<file path="src/rtl/integrator_rr_scheduler.sv">
// Round-robin scheduler that shares one integrate-and-dump adder among NCH sample streams.
// Define INTEGRATOR_SAT_EN for saturating adds; the default build wraps modulo 2^AW.
module integrator_rr_scheduler #(
  parameter int NCH      = 4,
  parameter int DW       = 10,
  parameter int AW       = 16,
  parameter int DUMP_LEN = 8,
  localparam int CW      = (NCH > 1) ? $clog2(NCH) : 1
) (
  input  logic              system1000,
  input  logic              system1000_rstn,
  input  logic [NCH-1:0]    req_valid,
  input  logic [NCH*DW-1:0] req_data,
  output logic [NCH-1:0]    req_ready,
  output logic              out_valid,
  input  logic              out_ready,
  output logic [CW-1:0]     out_ch,
  output logic [AW-1:0]     out_data,
  output logic              busy
);

  localparam int            NW       = $clog2(DUMP_LEN + 1);
  localparam logic [NW-1:0] CNT_LAST = NW'(DUMP_LEN - 1);
  localparam logic [CW:0]   NCH_W    = (CW+1)'(NCH);

  typedef enum logic [1:0] {ST_IDLE, ST_ACC, ST_DUMP} op_e;

  logic [AW-1:0]  acc_reg [NCH];
  logic [NW-1:0]  cnt_reg [NCH];
  logic [CW-1:0]  rr_ptr_reg;

  logic           can_go;
  logic           grant_any;
  logic [CW-1:0]  grant_ch;
  logic [CW:0]    probe;
  logic [NCH-1:0] cnt_nz;
  logic [DW-1:0]  sample;
  logic [AW-1:0]  sample_ext;
  logic [AW-1:0]  acc_sel;
  logic [AW-1:0]  acc_sum;
  op_e            op;
`ifdef INTEGRATOR_SAT_EN
  logic [AW:0]    wide_sum;
`endif

  // Scan from farthest to nearest so the requester closest to rr_ptr wins.
  always_comb begin
    can_go    = !out_valid || out_ready;
    grant_any = 1'b0;
    grant_ch  = '0;
    probe     = '0;
    for (int k = NCH - 1; k >= 0; k--) begin
      probe = {1'b0, rr_ptr_reg} + (CW+1)'(k);
      if (probe >= NCH_W) probe = probe - NCH_W;
      if (req_valid[probe[CW-1:0]]) begin
        grant_any = 1'b1;
        grant_ch  = probe[CW-1:0];
      end
    end
    grant_any = grant_any && can_go && system1000_rstn;
    req_ready = '0;
    if (grant_any) req_ready[grant_ch] = 1'b1;
  end

  always_comb begin
    sample     = req_data[grant_ch*DW +: DW];
    sample_ext = AW'($signed(sample));
    acc_sel    = acc_reg[grant_ch];
`ifdef INTEGRATOR_SAT_EN
    // One extra bit exposes overflow; clamp toward the sign of the true sum.
    wide_sum = {acc_sel[AW-1], acc_sel} + {sample_ext[AW-1], sample_ext};
    if (wide_sum[AW] != wide_sum[AW-1])
      acc_sum = wide_sum[AW] ? {1'b1, {(AW-1){1'b0}}} : {1'b0, {(AW-1){1'b1}}};
    else
      acc_sum = wide_sum[AW-1:0];
`else
    acc_sum = acc_sel + sample_ext;
`endif
    op = ST_IDLE;
    if (grant_any) op = (cnt_reg[grant_ch] == CNT_LAST) ? ST_DUMP : ST_ACC;
  end

  always_ff @(posedge system1000 or negedge system1000_rstn) begin
    if (!system1000_rstn) begin
      for (int i = 0; i < NCH; i++) begin
        acc_reg[i] <= '0;
        cnt_reg[i] <= '0;
      end
    end else begin
      for (int i = 0; i < NCH; i++) begin
        if (grant_ch == CW'(i)) begin
          if (op == ST_DUMP) begin
            acc_reg[i] <= '0;
            cnt_reg[i] <= '0;
          end else if (op == ST_ACC) begin
            acc_reg[i] <= acc_sum;
            cnt_reg[i] <= cnt_reg[i] + 1'b1;
          end
        end
      end
    end
  end

  // A DUMP is only granted when the output slot is free or being popped, so it may overwrite.
  always_ff @(posedge system1000 or negedge system1000_rstn) begin
    if (!system1000_rstn) begin
      rr_ptr_reg <= '0;
      out_valid  <= 1'b0;
      out_ch     <= '0;
      out_data   <= '0;
    end else begin
      if (grant_any) rr_ptr_reg <= (grant_ch == CW'(NCH - 1)) ? '0 : grant_ch + 1'b1;
      if (op == ST_DUMP) begin
        out_valid <= 1'b1;
        out_ch    <= grant_ch;
        out_data  <= acc_sum;
      end else if (out_ready) begin
        out_valid <= 1'b0;
      end
    end
  end

  for (genvar gi = 0; gi < NCH; gi++) begin : g_busy
    assign cnt_nz[gi] = (cnt_reg[gi] != '0);
  end

  assign busy = out_valid || (|cnt_nz);

endmodule

</file>
<file path="config.mk">
export PLATFORM = asap7
export DESIGN_NAME = integrator_rr_scheduler
export DESIGN_NICKNAME = d
export VERILOG_FILES = /design/src/rtl/integrator_rr_scheduler.sv
export SDC_FILE = /design/constraint.sdc
export NUM_CORES = 1
export LEC_CHECK = 0
export ABC_AREA = 0
export BUFFER_PORTS_ARGS = -buffer_cell BUFx2_ASAP7_75t_R
export CORE_MARGIN = 1
export CORE_UTILIZATION = 60
export CORNER = WC
export DETAILED_ROUTE_END_ITERATION = 10
export PLACE_DENSITY = 0.82
export SLEW_MARGIN = 25
export SYNTH_ARGS = -nofsm -noshare
export SYNTH_HDL_FRONTEND = slang
export SYNTH_SLANG_ARGS = --single-unit
</file>
<file path="constraint.sdc">
# times in ps, capacitances in fF
create_clock -name system1000 -period 810 [get_ports system1000]
set_input_delay 81 -clock system1000 [delete_from_list [all_inputs] [get_ports system1000]]
set_output_delay 81 -clock system1000 [all_outputs]
set_load 2 [all_outputs]
</file>
==> out/qor.yml, run 1 <==
status: "finished, final reports clean"
worstHoldPathType: "in -> reg"
cp.arrival_ps: 855
ys_ff_latch: 101
io_buffers: 70
tightest_slew_ps: 211.9
cp-start-kind: "flop"
crit_chain: "OAI21x1, AO221x2, OAI21x1, BUFx10, BUFx6f, AO211x2, AO211x2, AND4x1, AO31x2, AO21x1, AO221x1, OA31x2"
fin_skew_ps: 8.378
largest_reg_flops: 64
rrSetupSlack_ps: 26
setup_viol: 0
hold_ws_ps: 8.974
core_area_sq_um: 183.0
period_needed_ps: 783.8
setup_ws_ps: 26.25
path_delay_family: "compound AO/OA/AOI/OAI gates"
grt_usage_pct: 11.99
fp-row-count: 50
firstDrtPassIters: 4
io_pins: 71
grt_pass1_wl_um: 3818
worstPathRequired_ps: 881
grt_pass1_vias: 7637
relSlewSlack_pct: 33.77
crit_buf_inv: 2
die_area_sq_um: 243.2
path_clk_slew_ps: 49
layout-drive-gt1-share_pct: 38.81
worstPathMaxFanout: 21
netlist.area_leader.share_pct: 34.53
synth_top_area_cell: "DFFASRHQNx1"
final_nets: 950
dp_hpwl_um: 1824
vias: 8228
yosysWarnings: 1
wl_per_cell_um: 2.394
die-height_um: 15.59
wl_um: 2411
async_flop_share_pct: 100.0
clk_latency_ps: 100
multi_input_area_sq_um: 64.28
clockRootBuffer: "BUFx4"
yosys_most_used_dff: "DFFASRHQNx1"
crit_path_max_incr_delay_ps: 120
htreeDepth: 3
crit_slowest_cell: "DFFASRHQNx1"
drt-vias-per-instance: 8.171
syn_inst: 747
initial_utilization_pct: 60.60
ant_nets: 0
drt_iter0_markers: 200
drv_cap: 0
register_area_sq_um: 38.29
syn_area_sq_um: 110.9
synth.top_cells.by_count: "101 x DFFASRHQNx1, 56 x INVx1, 56 x OA211x2"
synth_most_common_cell: "DFFASRHQNx1"
pre_cts_ws_ps: 33.43
setup_tns_ps: 0
ys_seq_area_share_pct: 34.53
fillers: 853
ys_types: 45
grt-ovfl-total: 0
final-hold-violation-count: 0
num_antenna_cells: 0
area_growth_pct: 10.74
fmax_mhz: 1276
gp_congestion: 0.5990
grt_max_degree: 72
cp-end-kind: "flop"
drc: 0
finalMaxSlewViolations: 0
fin_crit_sh_pct: 96.76
cts_tree: "done"
cts.path.max_buffers: 2
crit_type: "reg -> reg"
die_w_um: 15.59
clock_sinks: 101
cts_buffers: 9
yosys-top-cells-area: "DFFASRHQNx1 35%, AO211x2 7.4%, OA211x2 5.9%, AOI211x1 4.9%, AO21x1 4.3%"
syn_avg_cell_area_sq_um: 0.1484
==> logic make-up (layout without fill, tap and decap cells) <==
logic type	after synthesis	after routing	synth area share (%)
xor+xnor	26	26	3.761
other cells	1	101	0.03945
simple gates	189	189	15.40
buf+inv	122	182	7.469
compound gates	304	304	38.26
fa+ha+maj	4	4	0.5391
flops	101	101	34.53
==> final cells by class <==
class	count	area share, %
multi-input cells	523	52.35
clock buffers	10	0.9143
tie cells	101	3.598
flip-flops and latches	101	31.18
clock inverters	6	0.4512
repair buffers	109	7.089
inverters	57	2.042
well taps	100	2.375
==> cell usage in the layout, fill, tap and decap left out, types with 8 or more instances in the layout <==
master	count
AND2x2	52
OA211x2	56
AOI21x1	21
NOR2x1	34
AO21x1	53
BUFx4	10
AOI211x1	31
INVx1	56
TIEHIx1	101
DFFASRHQNx1	101
OR3x1	17
OA21x2	20
AO22x1	8
OAI21x1	15
OR4x1	8
AO31x2	8
AND4x1	8
AO211x2	35
XNOR2x2	19
AO32x1	14
BUFx2	94
AND3x1	19
NAND2x1	35
OAI22x1	10
==> worst paths after layout <==
path	from	endpoint	cells after the start
max in group asynchronous	system1000_rstn	acc_reg[38]	3
worst max-delay path	rr_ptr_reg[1]	acc_reg[47]	12
worst min register to register	acc_reg[22]	acc_reg[22]	1
worst max register to register	rr_ptr_reg[1]	acc_reg[47]	12
worst min-delay path	out_ready	out_valid	3
min in group asynchronous	system1000_rstn	acc_reg[52]	2
==> tightest hold or removal path, stage by stage <==
cell and delay [ps]:
BUFx2 19, BUFx2 26, OAI21x1 13
==> routing by layer <==
| layer | routed length (um) | up-vias | share of wire, % | GRT usage (%) |
|---|---|---|---|---|
| M3 | 1227 | 690 | 51 | 25.39 |
| M1 | - | 2948 | - | - |
| M2 | 793 | 4525 | 33 | 27.17 |
| M6 | 0 | 0 | 0 | 0 |
| M4 | 333 | 65 | 14 | 3.381 |
| M7 | 0 | - | 0 | 0 |
| M5 | 56 | 0 | 2.3 | 2.427 |
==> stage by stage <==
step           util (%)  cell area [sq um]  cells
4_1_cts           66.91              122.4   1004
2_1_floorplan         -              115.3    847
3_5_place_dp      65.91              120.6    986
3_3_place_gp      65.91              120.6    986
6_report          67.11              122.8   1007
5_1_grt           67.11              122.8   1007
==> what timing repair did <==
item,4_1_cts,5_1_grt
hold endpoints to repair,25,0
setup buffers,0,1
setup endpoints to repair,0,6
gates resized for setup,0,1
hold buffers,2,0
Power of run 1 is left out: the tool's default activity adds up to more than one toggle a clock period on the data nets, which glitch-free logic cannot reach.
==> run 2, diff against run 1 <==
--- a/config.mk
+++ b/config.mk
@@ -10,6 +10,7 @@
 export CORE_MARGIN = 1
 export CORE_UTILIZATION = 60
 export CORNER = WC
+export CTS_BUF_LIST = BUFx4_ASAP7_75t_R BUFx8_ASAP7_75t_R BUFx16f_ASAP7_75t_R
 export DETAILED_ROUTE_END_ITERATION = 10
 export PLACE_DENSITY = 0.82
 export SLEW_MARGIN = 25
==> run 2 against run 1 <==
Net effect:
- fmax down 0.15%
- register-to-register slack about the same
- final cell count unchanged
- sequential cell count unchanged
- clock skew is 0.18 ps lower
- non-clock buffer count did not move
- via count about the same
- critical path depth down 1
- final area is 0.12% lower
- highest routed layer unchanged
- die area unchanged
==> out/qor.yml, run 2 (synthesis results as in run 1) <==
fin_skew_ps: 8.202
die-height_um: 15.59
final-hold-violation-count: 0
area_growth_pct: 10.61
crit_type: "reg -> reg"
drv_cap: 0
drt-vias-per-instance: 8.163
drt_iter0_markers: 217
vias: 8220
grt-ovfl-total: 0
critPathMostFrequentCell: "AOI211x1"
worstPathRequired_ps: 881
io_pins: 71
clockRootBuffer: "BUFx4"
die_area_sq_um: 243.2
gp_congestion: 0.5990
ant_nets: 0
crit_slowest_cell: "DFFASRHQNx1"
grt_max_degree: 72
final_nets: 950
cts_buffers: 9
wl_um: 2413
grt_pass1_wl_um: 3822
fp-row-count: 50
grt_pass1_vias: 7644
cts.path.max_buffers: 2
htreeDepth: 3
grt_usage_pct: 12.00
tightest_slew_ps: 212.0
cp.arrival_ps: 856
finalMaxSlewViolations: 0
drt-m2-wl_um: 791
final_cell_mix: "101 x DFFASRHQNx1, 101 x TIEHIx1, 94 x BUFx2"
num_antenna_cells: 0
relSlewSlack_pct: 33.74
status: "finished, final reports clean"
clk_latency_ps: 99
fin_crit_sh_pct: 96.91
firstDrtPassIters: 4
cp-start-kind: "flop"
period_needed_ps: 785.0
cp-end-kind: "flop"
layout-drive-gt1-share_pct: 38.81
path_clk_slew_ps: 48
final_util_pct: 67.03
fillers: 852
largest_reg_flops: 64
core_area_sq_um: 183.0
initial_utilization_pct: 60.60
clock_sinks: 101
cts_tree: "done"
wl_m4_um: 333
worstPathMaxFanout: 18
rrSetupSlack_ps: 25
crit_chain: "OAI21x1, AO221x2, BUFx6f, OA211x2, AOI211x1, AOI211x1, OA33x2, AO31x2, AOI21x1, AO32x1, OA31x2"
drc: 0
setup_viol: 0
wl_m3_um: 1231
reg2reg_depth: 11
io_buffers: 70
worstHoldPathType: "in -> reg"
fmax_mhz: 1274
die_w_um: 15.59
crit_path_max_incr_delay_ps: 120
hold_depth: 3
dp_hpwl_um: 1824
wl_per_cell_um: 2.396
## run 2: cell types whose count changed in the layout (fill, tap and decap cells not counted), sizes merged
cell and change:
BUF -1, INV +1
## run 2: what timing repair did
action                                  4_1_cts  5_1_grt
hold buffers                                  2        0
endpoints found under the hold margin        25        0
setup buffers                                 0        1
resized for setup                             0        1
endpoints found under the setup margin        0        6
## run 2: final timing paths
check	from	endpoint
setup / recovery	rr_ptr_reg[1]	acc_reg[47]
min in group asynchronous	system1000_rstn	acc_reg[52]
hold reg to reg	acc_reg[22]	acc_reg[22]
max in group asynchronous	system1000_rstn	acc_reg[38]
hold / removal	out_ready	out_valid
setup reg to reg	rr_ptr_reg[1]	acc_reg[47]
## run 2: metal layers
layer  track usage [%]  share of wire [%]  vias to the layer above
M3               25.44                 51                      671
M1                   -                  -                     2948
M4               3.349                 14                       62
M6                   0                  0                        0
M2               27.21                 33                     4539
M5               2.394                2.3                        0
M7                   0                  0                        -
## run 2: area by class of cell
class	count	area, sq um	share of cell area (%)
multi-input combinational	523	64.28	52.41
sequential	101	38.29	31.22
timing repair buffer	109	8.704	7.097
tie	101	4.418	3.602
tap	100	2.916	2.378
inverter	57	2.508	2.045
clock buffer	9	0.9185	0.7489
clock inverter	7	0.6124	0.4993
## run 2: worst max-delay path, delay by kind of cell (launching register included)
kind | cells | cell delay (ps)
compound gates | 10 | 586
buf+inv | 1 | 44
flops | 1 | 120
## run 2: stage by stage
stage	cell area (sq um)	setup TNS (ps)	std cells	hold slack, ps	setup slack, ps
after floorplan	115.3	0	847	52.75	49.49
after global placement	120.6	0	986	84.48	52.34
after detailed placement	120.6	0	986	83.05	33.43
after CTS	122.3	0	1004	8.073	28.59
after global routing	122.6	-0.5764	1007	2.971	-0.5764
final	122.6	0	1007	9.161	25.04
Power of run 2 is left out for the same reason.
